===== src/rtl/led_blinker_pkg.sv =====
// ============================================================================
// led_blinker_pkg : shared types for the multi-channel LED blinker
// Revision 1.0 - initial release
// ============================================================================
`default_nettype none

package led_blinker_pkg;

   typedef enum logic [1:0] {
      MODE_OFF   = 2'd0,
      MODE_ON    = 2'd1,
      MODE_BLINK = 2'd2,
      MODE_BURST = 2'd3
   } mode_t;

   typedef enum logic [1:0] {
      ST_OFF   = 2'd0,
      ST_ON    = 2'd1,
      ST_BLINK = 2'd2,
      ST_BURST = 2'd3
   } ch_state_t;

   function automatic int ch_width(input int n);
      return (n > 1) ? $clog2(n) : 1;
   endfunction

endpackage

`default_nettype wire


===== src/rtl/led_blinker_if.sv =====
// ============================================================================
// led_blinker_if : valid/ready configuration port (cfg_duty with LED_BLINKER_PWM_EN)
// Revision 1.0 - initial release
// ============================================================================
`default_nettype none

interface led_blinker_if
   import led_blinker_pkg::*;
#(
   parameter int NUM_CH   = 4,
   parameter int PERIOD_W = 16,
   parameter int COUNT_W  = 8,
   parameter int PWM_W    = 4
) ();

   localparam int CH_W = ch_width(NUM_CH);

   logic                cfg_valid;
   logic                cfg_ready;
   logic [CH_W-1:0]     cfg_ch;
   mode_t               cfg_mode;
   logic [PERIOD_W-1:0] cfg_half_period;
   logic [COUNT_W-1:0]  cfg_count;
`ifdef LED_BLINKER_PWM_EN
   logic [PWM_W-1:0]    cfg_duty;

   modport master (output cfg_valid, cfg_ch, cfg_mode, cfg_half_period, cfg_count, cfg_duty,
                   input  cfg_ready);
   modport slave  (input  cfg_valid, cfg_ch, cfg_mode, cfg_half_period, cfg_count, cfg_duty,
                   output cfg_ready);
`else
   modport master (output cfg_valid, cfg_ch, cfg_mode, cfg_half_period, cfg_count,
                   input  cfg_ready);
   modport slave  (input  cfg_valid, cfg_ch, cfg_mode, cfg_half_period, cfg_count,
                   output cfg_ready);
`endif

endinterface

`default_nettype wire


===== src/rtl/led_blinker_ch.sv =====
// ============================================================================
// led_blinker_ch : one LED channel (off/on/blink/burst), duty gating with LED_BLINKER_PWM_EN
// Revision 1.0 - initial release
// ============================================================================
`default_nettype none

module led_blinker_ch
   import led_blinker_pkg::*;
#(
   parameter int PERIOD_W = 16,
   parameter int COUNT_W  = 8
`ifdef LED_BLINKER_PWM_EN
   ,
   parameter int PWM_W    = 4
`endif
) (
   input  wire logic                clk,
   input  wire logic                rst_n,
   input  wire logic                i_load,
   input  wire logic                i_tick,
   input  wire mode_t               i_mode,
   input  wire logic [PERIOD_W-1:0] i_half_period,
   input  wire logic [COUNT_W-1:0]  i_count,
`ifdef LED_BLINKER_PWM_EN
   input  wire logic [PWM_W-1:0]    i_duty,
   input  wire logic [PWM_W-1:0]    i_pwm_cnt,
`endif
   output logic                     o_led,
   output logic                     o_busy,
   output logic                     o_done
);

   ch_state_t           r_state,     w_state_nxt;
   logic [PERIOD_W-1:0] r_phase,     w_phase_nxt;
   logic [PERIOD_W-1:0] r_hp,        w_hp_nxt;
   logic [COUNT_W-1:0]  r_remaining, w_remaining_nxt;
   logic                r_lit,       w_lit_nxt;
   logic                r_done,      w_done_nxt;
   logic                w_wrap;

   always_ff @(posedge clk or negedge rst_n) begin
      if (!rst_n) begin
         r_state     <= ST_OFF;
         r_phase     <= '0;
         r_hp        <= PERIOD_W'(1);
         r_remaining <= '0;
         r_lit       <= 1'b0;
         r_done      <= 1'b0;
      end else begin
         r_state     <= w_state_nxt;
         r_phase     <= w_phase_nxt;
         r_hp        <= w_hp_nxt;
         r_remaining <= w_remaining_nxt;
         r_lit       <= w_lit_nxt;
         r_done      <= w_done_nxt;
      end
   end

   assign w_wrap = (r_phase == (r_hp - PERIOD_W'(1)));

   // A load takes priority over a coincident tick, so the tick is dropped here.
   always_comb begin
      w_state_nxt     = r_state;
      w_phase_nxt     = r_phase;
      w_hp_nxt        = r_hp;
      w_remaining_nxt = r_remaining;
      w_lit_nxt       = r_lit;
      w_done_nxt      = 1'b0;
      if (i_load) begin
         w_phase_nxt     = '0;
         w_hp_nxt        = (i_half_period == '0) ? PERIOD_W'(1) : i_half_period;
         w_remaining_nxt = i_count;
         case (i_mode)
            MODE_OFF: begin
               w_state_nxt = ST_OFF;
               w_lit_nxt   = 1'b0;
            end
            MODE_ON: begin
               w_state_nxt = ST_ON;
               w_lit_nxt   = 1'b1;
            end
            MODE_BLINK: begin
               w_state_nxt = ST_BLINK;
               w_lit_nxt   = 1'b1;
            end
            default: begin
               if (i_count == '0) begin
                  w_state_nxt = ST_OFF;
                  w_lit_nxt   = 1'b0;
                  w_done_nxt  = 1'b1;
               end else begin
                  w_state_nxt = ST_BURST;
                  w_lit_nxt   = 1'b1;
               end
            end
         endcase
      end else if (i_tick && (r_state == ST_BLINK || r_state == ST_BURST)) begin
         if (w_wrap) begin
            w_phase_nxt = '0;
            w_lit_nxt   = ~r_lit;
            if (r_state == ST_BURST && r_lit) begin
               w_remaining_nxt = r_remaining - COUNT_W'(1);
               if (r_remaining == COUNT_W'(1)) begin
                  w_state_nxt = ST_OFF;
                  w_lit_nxt   = 1'b0;
                  w_done_nxt  = 1'b1;
               end
            end
         end else begin
            w_phase_nxt = r_phase + PERIOD_W'(1);
         end
      end
   end

   assign o_busy = (r_state == ST_BURST);
   assign o_done = r_done;

`ifdef LED_BLINKER_PWM_EN
   logic [PWM_W-1:0] r_duty;

   always_ff @(posedge clk or negedge rst_n) begin
      if (!rst_n)
         r_duty <= '0;
      else if (i_load)
         r_duty <= i_duty;
   end

   assign o_led = r_lit && ((r_duty == '1) || (i_pwm_cnt < r_duty));
`else
   assign o_led = r_lit;
`endif

endmodule

`default_nettype wire


===== src/rtl/led_blinker_array.sv =====
// ============================================================================
// led_blinker_array : NUM_CH LED blinkers sharing one prescaler tick
// Optional PWM dimming via LED_BLINKER_PWM_EN.  Revision 1.0 - initial release
// ============================================================================
`default_nettype none

module led_blinker_array
   import led_blinker_pkg::*;
#(
   parameter int CLK_HZ   = 100_000_000,
   parameter int TICK_HZ  = 1_000,
   parameter int NUM_CH   = 4,
   parameter int PERIOD_W = 16,
   parameter int COUNT_W  = 8,
   parameter int PWM_W    = 4
) (
   input  wire logic               clk,
   input  wire logic               rst_n,
   led_blinker_if.slave            cfg,
   output logic [NUM_CH-1:0]       led,
   output logic [NUM_CH-1:0]       busy,
   output logic [NUM_CH-1:0]       done
);

   localparam int                 c_DIV     = CLK_HZ / TICK_HZ;
   localparam int                 c_PRE_W   = (c_DIV > 1) ? $clog2(c_DIV) : 1;
   localparam logic [c_PRE_W-1:0] c_PRE_MAX = c_PRE_W'(c_DIV - 1);
   localparam int                 c_CH_W    = ch_width(NUM_CH);

   if (c_DIV < 2 || NUM_CH < 1 || PWM_W < 1) begin : g_bad_cfg
      $error("led_blinker_array: unsupported parameter set");
   end

   logic [c_PRE_W-1:0] r_presc;
   logic               r_ready;
   logic               w_tick;
   logic               w_xfer;

   always_ff @(posedge clk or negedge rst_n) begin
      if (!rst_n) begin
         r_presc <= '0;
         r_ready <= 1'b0;
      end else begin
         r_ready <= 1'b1;
         r_presc <= w_tick ? '0 : r_presc + c_PRE_W'(1);
      end
   end

   assign w_tick        = (r_presc == c_PRE_MAX);
   assign cfg.cfg_ready = r_ready;
   assign w_xfer        = cfg.cfg_valid && r_ready;

`ifdef LED_BLINKER_PWM_EN
   logic [PWM_W-1:0] r_pwm_cnt;

   always_ff @(posedge clk or negedge rst_n) begin
      if (!rst_n)
         r_pwm_cnt <= '0;
      else
         r_pwm_cnt <= r_pwm_cnt + PWM_W'(1);
   end
`endif

   // Out-of-range channel numbers match no instance, so the transfer is dropped.
   for (genvar i = 0; i < NUM_CH; i++) begin : g_ch
      logic w_load;
      assign w_load = w_xfer && (cfg.cfg_ch == c_CH_W'(i));

      led_blinker_ch #(
         .PERIOD_W      (PERIOD_W),
         .COUNT_W       (COUNT_W)
`ifdef LED_BLINKER_PWM_EN
         ,
         .PWM_W         (PWM_W)
`endif
      ) u_ch (
         .clk           (clk),
         .rst_n         (rst_n),
         .i_load        (w_load),
         .i_tick        (w_tick),
         .i_mode        (cfg.cfg_mode),
         .i_half_period (cfg.cfg_half_period),
         .i_count       (cfg.cfg_count),
`ifdef LED_BLINKER_PWM_EN
         .i_duty        (cfg.cfg_duty),
         .i_pwm_cnt     (r_pwm_cnt),
`endif
         .o_led         (led[i]),
         .o_busy        (busy[i]),
         .o_done        (done[i])
      );
   end

endmodule

`default_nettype wire


===== src/flat_wrapper.sv =====
// flat-port wrapper written by rule: the top's interface ports become plain ports
module led_blinker_array_flat import led_blinker_pkg::*;
#(
   parameter int CLK_HZ   = 100_000_000,
   parameter int TICK_HZ  = 1_000,
   parameter int NUM_CH   = 4,
   parameter int PERIOD_W = 16,
   parameter int COUNT_W  = 8,
   parameter int PWM_W    = 4
)
  (clk, rst_n, led, busy, done, cfg_cfg_valid, cfg_cfg_ch, cfg_cfg_mode, cfg_cfg_half_period, cfg_cfg_count, cfg_cfg_ready);
  led_blinker_if #(.NUM_CH(NUM_CH), .PERIOD_W(PERIOD_W), .COUNT_W(COUNT_W), .PWM_W(PWM_W)) cfg_i ();
  input  wire logic clk;
  input  wire logic rst_n;
  output logic [NUM_CH-1:0] led;
  output logic [NUM_CH-1:0] busy;
  output logic [NUM_CH-1:0] done;
  input wire logic [$bits(cfg_i.cfg_valid)-1:0] cfg_cfg_valid;
  input wire logic [$bits(cfg_i.cfg_ch)-1:0] cfg_cfg_ch;
  input wire logic [$bits(cfg_i.cfg_mode)-1:0] cfg_cfg_mode;
  input wire logic [$bits(cfg_i.cfg_half_period)-1:0] cfg_cfg_half_period;
  input wire logic [$bits(cfg_i.cfg_count)-1:0] cfg_cfg_count;
  output wire logic [$bits(cfg_i.cfg_ready)-1:0] cfg_cfg_ready;
  assign cfg_i.cfg_valid = cfg_cfg_valid;
  assign cfg_i.cfg_ch = cfg_cfg_ch;
  assign cfg_i.cfg_mode = cfg_cfg_mode;
  assign cfg_i.cfg_half_period = cfg_cfg_half_period;
  assign cfg_i.cfg_count = cfg_cfg_count;
  assign cfg_cfg_ready = cfg_i.cfg_ready;
  led_blinker_array #(.CLK_HZ(CLK_HZ), .TICK_HZ(TICK_HZ), .NUM_CH(NUM_CH), .PERIOD_W(PERIOD_W), .COUNT_W(COUNT_W), .PWM_W(PWM_W)) u_core (.clk(clk), .rst_n(rst_n), .cfg(cfg_i), .led(led), .busy(busy), .done(done));
endmodule

===== config.mk =====
export PLATFORM = asap7
export DESIGN_NAME = led_blinker_array_flat
export DESIGN_NICKNAME = d
export VERILOG_FILES = /design/src/rtl/led_blinker_pkg.sv /design/src/rtl/led_blinker_if.sv /design/src/rtl/led_blinker_ch.sv /design/src/rtl/led_blinker_array.sv /design/src/flat_wrapper.sv
export SDC_FILE = /design/constraint.sdc
export NUM_CORES = 1
export LEC_CHECK = 0
export BUFFER_PORTS_ARGS = -buffer_cell BUFx2_ASAP7_75t_R
export CORE_UTILIZATION = 45
export CORNER = BC
export DETAILED_ROUTE_END_ITERATION = 7
export SLEW_MARGIN = 20
export SYNTH_ARGS = -nofsm -noshare
export SYNTH_HDL_FRONTEND = slang
export SYNTH_SLANG_ARGS = --single-unit

===== constraint.sdc =====
# times in ps, capacitances in fF
create_clock -name clk -period 370 [get_ports clk]
set_input_delay 18.5 -clock clk [delete_from_list [all_inputs] [get_ports clk]]
set_output_delay 18.5 -clock clk [all_outputs]
set_load 5 [all_outputs]

===== asap7_excerpts/config.mk =====
# Excerpt of asap7/config.mk
# A value set with ?= is a default, which the design's own settings replace.
export DONT_USE_CELLS          = *x1p*_ASAP7* *xp*_ASAP7*
export DONT_USE_CELLS          += SDF* ICG*
export IO_PLACER_H             ?= M4
export IO_PLACER_V             ?= M5
export PLACE_DENSITY ?= 0.60
export MIN_ROUTING_LAYER       ?= M2
export MIN_CLK_ROUTING_LAYER   ?= M4
export MAX_ROUTING_LAYER       ?= M7

===== asap7_excerpts/tech.lef =====
# Excerpt of asap7/lef/asap7_tech_1x_201209.lef
LAYER M2
  TYPE ROUTING ;
  DIRECTION HORIZONTAL ;
  WIDTH 0.018 ;
  PITCH 0.045 0.036 ;
END M2
LAYER M3
  TYPE ROUTING ;
  DIRECTION VERTICAL ;
  PITCH 0.036 ;
  WIDTH 0.018 ;
END M3
LAYER M4
  TYPE ROUTING ;
  DIRECTION HORIZONTAL ;
  PITCH 0.048 ;
  WIDTH 0.024 ;
END M4
LAYER M5
  TYPE ROUTING ;
  DIRECTION VERTICAL ;
  PITCH 0.048 ;
  WIDTH 0.024 ;
END M5
LAYER M6
  TYPE ROUTING ;
  DIRECTION HORIZONTAL ;
  PITCH 0.064 ;
  WIDTH 0.032 ;
END M6
LAYER M7
  TYPE ROUTING ;
  DIRECTION VERTICAL ;
  PITCH 0.064 ;
  WIDTH 0.032 ;
  TYPE ROUTING ;
  DIRECTION VERTICAL ;
END M7
# Excerpt of asap7/lef/asap7sc7p5t_28_R_1x_220121a.lef
SITE asap7sc7p5t
  CLASS CORE ;
  SIZE 0.054 BY 0.270 ;
END asap7sc7p5t

===== asap7_excerpts/setRC.tcl =====
# Excerpt of asap7/setRC.tcl
# kohm/um and fF/um, for estimates until the routed wires are extracted.
set_layer_rc -layer M2 -resistance 4.62311E-02 -capacitance 1.84542E-01
set_layer_rc -layer M3 -resistance 3.63251E-02 -capacitance 1.53955E-01
set_layer_rc -layer M4 -resistance 2.03083E-02 -capacitance 1.89434E-01
set_layer_rc -layer M5 -resistance 1.93005E-02 -capacitance 1.71593E-01
set_layer_rc -layer M6 -resistance 1.18619E-02 -capacitance 1.76146E-01
set_layer_rc -layer M7 -resistance 1.25311E-02 -capacitance 1.47030E-01
set_wire_rc -signal -resistance 3.23151E-02 -capacitance 1.73323E-01
set_wire_rc -clock -resistance 5.13971E-02 -capacitance 1.44549E-01

===== asap7_excerpts/cells.lib =====
/* An excerpt, not the whole library; the values are those that the flow read. It holds, for a
   selection of cell families, the type with the most instances after synthesis. Some cells of the
   worst setup path after layout are included. Delay tables are given for some arcs of that path,
   cut to the rows and columns near its slews and loads. Of an arc's conditions, only those that set
   its delay on the path are kept. Further tables are examples, with their first few index points
   only. All files have the units and conditions of the first. Everything else is left out. */
/* asap7/lib/NLDM/asap7sc7p5t_AO_RVT_FF_nldm_211120.lib.gz */
library (asap7sc7p5t_AO_RVT_FF_nldm_211120) {
  delay_model : table_lookup;
  capacitive_load_unit (1,ff);
  leakage_power_unit : "1pW";
  time_unit : "1ps";
  voltage_unit : "1V";
  input_threshold_pct_fall : 50;
  input_threshold_pct_rise : 50;
  nom_temperature : 0;
  nom_voltage : 0.77;
  output_threshold_pct_fall : 50;
  output_threshold_pct_rise : 50;
  slew_lower_threshold_pct_fall : 10;
  slew_lower_threshold_pct_rise : 10;
  slew_upper_threshold_pct_fall : 90;
  slew_upper_threshold_pct_rise : 90;
  operating_conditions (PVT_0P77V_0C) {
    process : 1;
    temperature : 0;
    voltage : 0.77;
  }
  lu_table_template (delay_template_7x7_x1) {
    variable_1 : input_net_transition;
    variable_2 : total_output_net_capacitance;
  }
  power_lut_template (power_template_7x7_x1) {
    variable_1 : input_transition_time;
    variable_2 : total_output_net_capacitance;
  }
  cell (AO21x1_ASAP7_75t_R) {
    area : 0.08748;
    leakage_power () {
      value : 82.0151;
    }
    pin (Y) {
      direction : output;
      function : "(A1 * A2) + (B)";
      internal_power () {
        related_pin : "B";
        when : "(!A1 * !A2)";
        rise_power (power_template_7x7_x1) {
          index_1 ("5, 10");
          index_2 ("0.72, 1.44, 2.88");
          values ( \
            "0.124563, 0.130423, 0.135505", \
            "0.118582, 0.123404, 0.128664" \
          );
        }
      }
    }
    pin (A1) {
      direction : input;
      capacitance : 0.620008;
    }
    pin (A2) {
      direction : input;
      capacitance : 0.634173;
    }
    pin (B) {
      direction : input;
      capacitance : 0.634463;
    }
  }
  cell (AO32x1_ASAP7_75t_R) {
    area : 0.11664;
    pin (Y) {
      direction : output;
      function : "(A1 * A2 * A3) + (B1 * B2)";
      timing () {
        related_pin : "B2";
        timing_sense : positive_unate;
        timing_type : combinational;
        when : "(A1 * A2 * !A3 * B1)";
        cell_rise (delay_template_7x7_x1) {
          index_1 ("40, 80");
          index_2 ("0.72, 1.44");
          values ( \
            "22.0247, 24.8697", \
            "26.0084, 28.9293" \
          );
        }
      }
    }
    pin (A1) {
      direction : input;
      capacitance : 0.555933;
    }
    pin (A2) {
      direction : input;
      capacitance : 0.469737;
    }
    pin (A3) {
      direction : input;
      capacitance : 0.517448;
    }
    pin (B1) {
      direction : input;
      capacitance : 0.485909;
    }
    pin (B2) {
      direction : input;
      capacitance : 0.443089;
    }
  }
}
/* asap7/lib/NLDM/asap7sc7p5t_INVBUF_RVT_FF_nldm_220122.lib.gz */
library (asap7sc7p5t_INVBUF_RVT_FF_nldm_211120) {
  cell (BUFx2_ASAP7_75t_R) {
    area : 0.0729;
    leakage_power () {
      value : 86.9786;
    }
    pin (Y) {
      direction : output;
      function : "A";
    }
    pin (A) {
      direction : input;
      capacitance : 0.577042;
    }
  }
  cell (INVx1_ASAP7_75t_R) {
    area : 0.04374;
    leakage_power () {
      value : 32.6162;
    }
    pin (Y) {
      direction : output;
      function : "!A";
    }
    pin (A) {
      direction : input;
      capacitance : 0.683716;
    }
  }
}
/* asap7/lib/NLDM/asap7sc7p5t_OA_RVT_FF_nldm_211120.lib.gz */
library (asap7sc7p5t_OA_RVT_FF_nldm_211120) {
  lu_table_template (delay_template_7x7_x1) {
    variable_1 : input_net_transition;
    variable_2 : total_output_net_capacitance;
  }
  cell (OAI21x1_ASAP7_75t_R) {
    area : 0.11664;
    pin (Y) {
      direction : output;
      function : "(!A1 * !A2) + (!B)";
      timing () {
        related_pin : "A1";
        timing_sense : negative_unate;
        timing_type : combinational;
        cell_rise (delay_template_7x7_x1) {
          index_1 ("40, 80, 160");
          index_2 ("5.76, 11.52, 23.04");
          values ( \
            "31.831, 46.4458, 75.3441", \
            "41.588, 58.9753, 88.3953", \
            "55.1452, 78.124, 113.971" \
          );
        }
      }
    }
    pin (A1) {
      direction : input;
      capacitance : 1.23921;
    }
    pin (A2) {
      direction : input;
      capacitance : 1.07892;
    }
    pin (B) {
      direction : input;
      capacitance : 1.37889;
    }
  }
}
/* asap7/lib/NLDM/asap7sc7p5t_SIMPLE_RVT_FF_nldm_211120.lib.gz */
library (asap7sc7p5t_SIMPLE_RVT_FF_nldm_250407) {
  lu_table_template (delay_template_7x7) {
    variable_1 : input_net_transition;
    variable_2 : total_output_net_capacitance;
  }
  cell (AND4x1_ASAP7_75t_R) {
    area : 0.10206;
    pin (Y) {
      direction : output;
      function : "(A * B * C * D)";
      timing () {
        related_pin : "B";
        timing_sense : positive_unate;
        timing_type : combinational;
        cell_rise (delay_template_7x7) {
          index_1 ("40, 80");
          index_2 ("2.88, 5.76, 11.52, 23.04");
          values ( \
            "34.2178, 42.7747, 58.3775, 88.7442", \
            "38.9708, 47.5331, 63.3393, 93.8658" \
          );
        }
      }
    }
    pin (A) {
      direction : input;
      capacitance : 0.65759;
    }
    pin (B) {
      direction : input;
      capacitance : 0.613859;
    }
    pin (C) {
      direction : input;
      capacitance : 0.612111;
    }
    pin (D) {
      direction : input;
      capacitance : 0.630056;
    }
  }
  cell (OR4x1_ASAP7_75t_R) {
    area : 0.10206;
    pin (Y) {
      direction : output;
      function : "(A) + (B) + (C) + (D)";
      timing () {
        related_pin : "B";
        timing_sense : positive_unate;
        timing_type : combinational;
        cell_fall (delay_template_7x7) {
          index_1 ("5, 10");
          index_2 ("0.72, 1.44, 2.88");
          values ( \
            "23.7375, 26.6206, 31.3224", \
            "24.6858, 27.5613, 32.2623" \
          );
        }
      }
      timing () {
        related_pin : "D";
        timing_sense : positive_unate;
        timing_type : combinational;
        cell_fall (delay_template_7x7) {
          index_1 ("10, 20");
          index_2 ("5.76, 11.52, 23.04");
          values ( \
            "41.7729, 55.8902, 82.8226", \
            "43.2724, 57.4055, 84.3501" \
          );
        }
      }
    }
    pin (A) {
      direction : input;
      capacitance : 0.65693;
    }
    pin (B) {
      direction : input;
      capacitance : 0.613645;
    }
    pin (C) {
      direction : input;
      capacitance : 0.612334;
    }
    pin (D) {
      direction : input;
      capacitance : 0.630443;
    }
  }
  cell (XNOR2x2_ASAP7_75t_R) {
    area : 0.16038;
    pin (Y) {
      direction : output;
      function : "(A * B) + (!A * !B)";
      timing () {
        related_pin : "B";
        timing_sense : negative_unate;
        timing_type : combinational;
        when : "!A";
        cell_fall (delay_template_7x7) {
          index_1 ("10, 20, 40");
          index_2 ("1.44, 2.88, 5.76");
          values ( \
            "25.7601, 28.3497, 32.6001", \
            "27.6704, 30.2613, 34.5213", \
            "30.3133, 32.8804, 37.1038" \
          );
        }
      }
    }
    pin (A) {
      direction : input;
      capacitance : 1.08224;
    }
    pin (B) {
      direction : input;
      capacitance : 1.01434;
    }
  }
}
/* asap7/lib/NLDM/asap7sc7p5t_SEQ_RVT_FF_nldm_220123.lib */
library (asap7sc7p5t_SEQ_RVT_FF_nldm_220123) {
  lu_table_template (delay_template_7x7) {
    variable_1 : input_net_transition;
    variable_2 : total_output_net_capacitance;
  }
  power_lut_template (passive_power_template_7x1) {
    variable_1 : input_transition_time;
  }
  cell (DFFASRHQNx1_ASAP7_75t_R) {
    area : 0.37908;
    leakage_power () {
      value : 190.671;
    }
    pin (QN) {
      direction : output;
      function : "IQN";
      timing () {
        related_pin : "CLK";
        timing_sense : non_unate;
        timing_type : rising_edge;
        cell_rise (delay_template_7x7) {
          index_1 ("5, 10, 20");
          index_2 ("2.88, 5.76");
          values ( \
            "46.3054, 55.9834", \
            "47.8334, 57.5094", \
            "50.5411, 60.2201" \
          );
        }
      }
    }
    pin (CLK) {
      direction : input;
      capacitance : 0.503152;
      internal_power () {
        when : "(!D * !RESETN * !SETN * !QN)";
        rise_power (passive_power_template_7x1) {
          index_1 ("5, 10, 20");
          values ( \
            "0.3345, 0.32966, 0.324972" \
          );
        }
      }
    }
    pin (D) {
      direction : input;
      capacitance : 0.623429;
    }
    pin (RESETN) {
      direction : input;
      capacitance : 0.802909;
    }
    pin (SETN) {
      direction : input;
      capacitance : 1.16446;
    }
    ff (IQN,IQNN) {
      clear : "!SETN";
      clocked_on : "CLK";
      next_state : "!D";
      preset : "!RESETN";
    }
  }
}

Cells and area after synthesis, for the excerpt's cell types --
Cells by type:
- DFFASRHQNx1 | count 194, area 73.542 µm²
- AO21x1 | count 121, area 10.585 µm²
- INVx1 | count 117, area 5.118 µm²
- BUFx2 | count 91, area 6.634 µm²
- XNOR2x2 | count 70, area 11.227 µm²
- AND4x1 | count 43, area 4.389 µm²
- OR4x1 | count 38, area 3.878 µm²
- OAI21x1 | count 32, area 3.732 µm²
- AO32x1 | count 15, area 1.750 µm²
- other types (29) | count 684, area 74.460 µm²
- total | count 1405, area 195.314 µm²

Cell delays on the worst setup path of the routed design --
With extracted wires. A load is pins plus wire; the timer also models wire resistance, so a delay can differ from the table's value at that load.
Start of the path: path type flip-flop to flip-flop, launch clock arrival 66.7 ps
Arcs:
- DFFASRHQNx1 | arc CLK to QN, transitions rise to rise, wire delay to the input 0.0 ps, slew at the input 12.6 ps, output load 5.17 fF, cell delay 56.1 ps
- AND4x1 | arc B to Y, transitions rise to rise, wire delay to the input 0.3 ps, slew at the input 41.8 ps, output load 9.82 fF, cell delay 52.5 ps
- AND4x1 | arc C to Y, transitions rise to rise, wire delay to the input 2.6 ps, slew at the input 67.8 ps, output load 2.37 fF, cell delay 34.2 ps
- XNOR2x2 | arc B to Y, transitions rise to fall, wire delay to the input 0.3 ps, slew at the input 21.3 ps, output load 1.15 fF, cell delay 27.3 ps
- OR4x1 | arc B to Y, transitions fall to fall, wire delay to the input 0.2 ps, slew at the input 7.8 ps, output load 1.52 fF, cell delay 27.4 ps
- OR4x1 | arc D to Y, transitions fall to fall, wire delay to the input 0.2 ps, slew at the input 14.2 ps, output load 10.05 fF, cell delay 52.1 ps
- OAI21x1 | arc A1 to Y, transitions fall to rise, wire delay to the input 1.2 ps, slew at the input 58.8 ps, output load 6.88 fF, cell delay 38.9 ps
- AO32x1 | arc B2 to Y, transitions rise to rise, wire delay to the input 1.3 ps, slew at the input 55.5 ps, output load 0.70 fF, cell delay 23.5 ps
End of the path: arrival 384.5 ps, required time 422.5 ps, setup slack 37.9 ps

==> results_dict.tcl <==
set metrics [dict create \
    die_width_um 22.8 \
    clock_sinks 194 \
    antenna_left 0 \
    totalWireLength_um 4670 \
    cap_violations 0 \
    path_class "reg -> reg" \
    tightestPinTransition_ps 152 \
    seqCellArea_um2 73.5 \
    synthToLayoutAreaGrowth_pct 11.4 \
    cts_inserted_buffers 17 \
    diodes 0 \
    cp-end-kind "flop" \
    cp.arrival_ps 385 \
    clock_tree.root_cell "BUFx4" \
    power_per_cell_area_mw_per_mm2 10800 \
    m3WireLength_um 2330 \
    grt_pass1_vias 12700 \
    synth_area_per_cell_um2 0.139 \
    wire_per_inst_um 2.55 \
    start_kind "flop" \
    crit_path_top_delay_cell "DFFASRHQNx1" \
    clk_latency_ps 68 \
    ctsResizeCount 0 \
    slew_viol_final 0 \
    drive_gt1_share_pct 28.6 \
    finalWeightedCongestion 0.563 \
    rsz0062_at_grt "no" \
    r2r_setup_slack_ps 38 \
    min_period_ps 332 \
    crit_buf_inv 0 \
    crit_family "simple AND/OR/NAND/NOR gates" \
    grt_max_degree 55 \
    yosysWarningCount 1 \
    drtIter0Drc 285 \
    peakVddDrop_v 0.00573 \
    dieArea_um2 521 \
    synth_area_um2 195 \
    core_area_um2 427 \
    holdBufCountCts 73 \
    critPathMaxFanout 11 \
    utilization_pct 51.0 \
    netlist_instances 1405 \
    cts_setup_buffers 0 \
    vias 14500 \
    worstPathRequired_ps 422 \
    max_stage_delay_ps 56 \
    fillers 2293 \
    final_nets 1704 \
    fmax_mhz 3010 \
    grt_pass1_wl_um 7040 \
    vias_per_cell 7.91 \
    grtUsageTotal_pct 10.8 \
    synth.distinct_cells 38 \
    hold_path.class "in -> reg" \
    routed-wl-m4_um 480 \
    first_pass_iters 6 \
    dp_hpwl_um 3100 \
    highest_layer "M6" \
    skew_ps 4.98 \
    fin_crit_sh_pct 89.7 \
    ios 44 \
    cts-htree-levels 4 \
    crit_chain "AND4x1, AND4x1, XNOR2x2, OR4x1, OR4x1, OAI21x1, AO32x1" \
    outcome "complete, no violations" \
    die_h_um 22.8 \
    drc_errors 0 \
    wl_m2_um 1790 \
    multi_input_area_um2 109 \
    setup_tns_ps 0 \
    port_buffers 43 \
    seq_area_frac_synth_pct 37.7 \
    hold_viol 0 \
    cts.clk_slew.worst_paths_ps 13 \
    max_slew_margin_pct 52.4 \
    p_leak_uw 0.113 \
    ys_seq_elements 194 \
    rows 76 \
    cts_tree "done" \
    initial_core_util_pct 45.8 \
    setup_viol 0 \
    overflow 0 \
    cts_buffer_depth 2 \
]
-- final cells by class --
cell class                      instances  share of cell area, %
Inverter                              117                   2.35
Multi-Input combinational cell        996                   50.3
Timing Repair Buffer                  152                   5.52
Sequential cell                       194                   33.8
Clock inverter                          5                  0.168
Tie cell                              195                   3.92
Tap cell                              152                   2.04
Clock buffer                           23                   1.90
-- final timing paths --
kind                                                          from                                              to  depth (start not counted)
min in group asynchronous                                    rst_n     u_core.g_ch[3].u_ch.r_phase[13]$_DFFE_PN0P_                          5
max                        u_core.g_ch[3].u_ch.r_hp[1]$_DFFE_PN0P_  u_core.g_ch[3].u_ch.r_remaining[4]$_DFFE_PN0P_                          7
min reg2reg                            u_core.r_presc[0]$_DFF_PN0_                     u_core.r_presc[0]$_DFF_PN0_                          0
max reg2reg                u_core.g_ch[3].u_ch.r_hp[1]$_DFFE_PN0P_  u_core.g_ch[3].u_ch.r_remaining[4]$_DFFE_PN0P_                          7
max in group asynchronous                                    rst_n     u_core.g_ch[0].u_ch.r_phase[10]$_DFFE_PN0P_                          7
min                                         cfg_cfg_half_period[6]         u_core.g_ch[2].u_ch.r_hp[6]$_DFFE_PN0P_                          4
-- Yosys cell counts, drive strengths merged --
library cell  count  area (um^2)
OA22              3        0.437
AOI21            16         1.87
AND3             90         7.90
OR5              32         3.73
OAI21            32         3.73
NOR3             11         1.76
AO31             14         3.27
OA211            21         2.45
OA21             34         3.47
AOI221            1        0.204
OAI22            19         2.77
OR4              38         3.88
AO22             11         1.44
AO211             2        0.467
AOI211            9         1.57
BUF              97         7.22
NAND2            68         5.95
AOI22             3        0.437
AO21            121         10.6
AND2             80         7.00
AO221             2        0.292
OR2              25         2.19
AND4             43         4.39
DFFASRHQN       194         73.5
NOR2             76         6.65
OA31              1        0.219
TIEHI             1       0.0437
XNOR2            70         11.2
NAND3            22         3.53
AO32             15         1.75
OR3              64         5.61
INV             117         5.12
AND5             25         2.92
XOR2             48         7.70
-- per-stage QoR --
stage	total power, uW	setup slack [ps]	hold WS, ps	area [um^2]	cells
floorplan	1630	63.0	-7.29	204	1599
global placement	1720	47.7	25.7	207	1724
detailed placement	1720	44.5	32.9	207	1724
CTS	2350	38.7	0.00987	216	1825
global route	2430	31.3	0.0466	218	1834
finish	2350	37.9	5.00	218	1834
-- flip-flops by register name, summed over array words and instances (netlist names) --
register and cells:
u_core.g_ch.u_ch.r_phase 64, u_core.g_ch.u_ch.r_remaining 32, u_core.cfg.cfg_ready 1, u_core.g_ch.u_ch.r_state 8
u_core.g_ch.u_ch.r_hp 64, u_core.g_ch.u_ch.o_led 4, u_core.g_ch.u_ch.o_done 4, u_core.r_presc 17
-- cells in the final DEF (no fill, tap or decap), types with 25 or more instances in the layout --
master / netlist / final
NOR2x1: 76 / 76
XOR2x2: 48 / 48
OR2x2: 25 / 25
AND5x1: 25 / 25
OR5x1: 32 / 32
AND2x2: 80 / 80
TIEHIx1: 1 / 195
NAND2x1: 68 / 68
OAI21x1: 32 / 32
AND4x1: 43 / 43
INVx1: 117 / 117
OA21x2: 34 / 34
OR4x1: 38 / 38
OR3x1: 63 / 63
BUFx2: 91 / 126
XNOR2x2: 70 / 70
BUFx3: 5 / 27
DFFASRHQNx1: 194 / 194
AO21x1: 121 / 121
AND3x1: 88 / 88
-- per-layer routing --
layer | vias to the layer above | global-route usage [%]
M6 | 0 | 0
M5 | 2 | 2.01
M4 | 60 | 3.22
M7 | - | 0
M1 | 5291 | -
M2 | 8356 | 25.9
M3 | 800 | 21.6
-- worst register-to-register path: cells and delay by family (launching register included) --
family	cells	stage delay [ps]
AND/OR/NAND/NOR	4	169
AO/OA/AOI/OAI	2	65
flip-flops	1	56
XOR/XNOR	1	28
-- cells by family (layout without fill, tap and decap cells) --
group / after synthesis / count (layout) / share of synthesized area [%]
AND/OR/NAND/NOR: 574 / 574 / 28.4
AO/OA/AOI/OAI: 304 / 304 / 17.9
buffers and inverters: 214 / 297 / 6.32
flip-flops: 194 / 194 / 37.7
XOR/XNOR: 118 / 118 / 9.69
other: 1 / 195 / 0.0224
-- where the power goes --
group          switching [uW]  internal [uW]  leakage (uW)
clock network             292            313       0.00408
registers                 181            742        0.0215
logic                     384            439        0.0877
(Power assumes the default switching activity.)
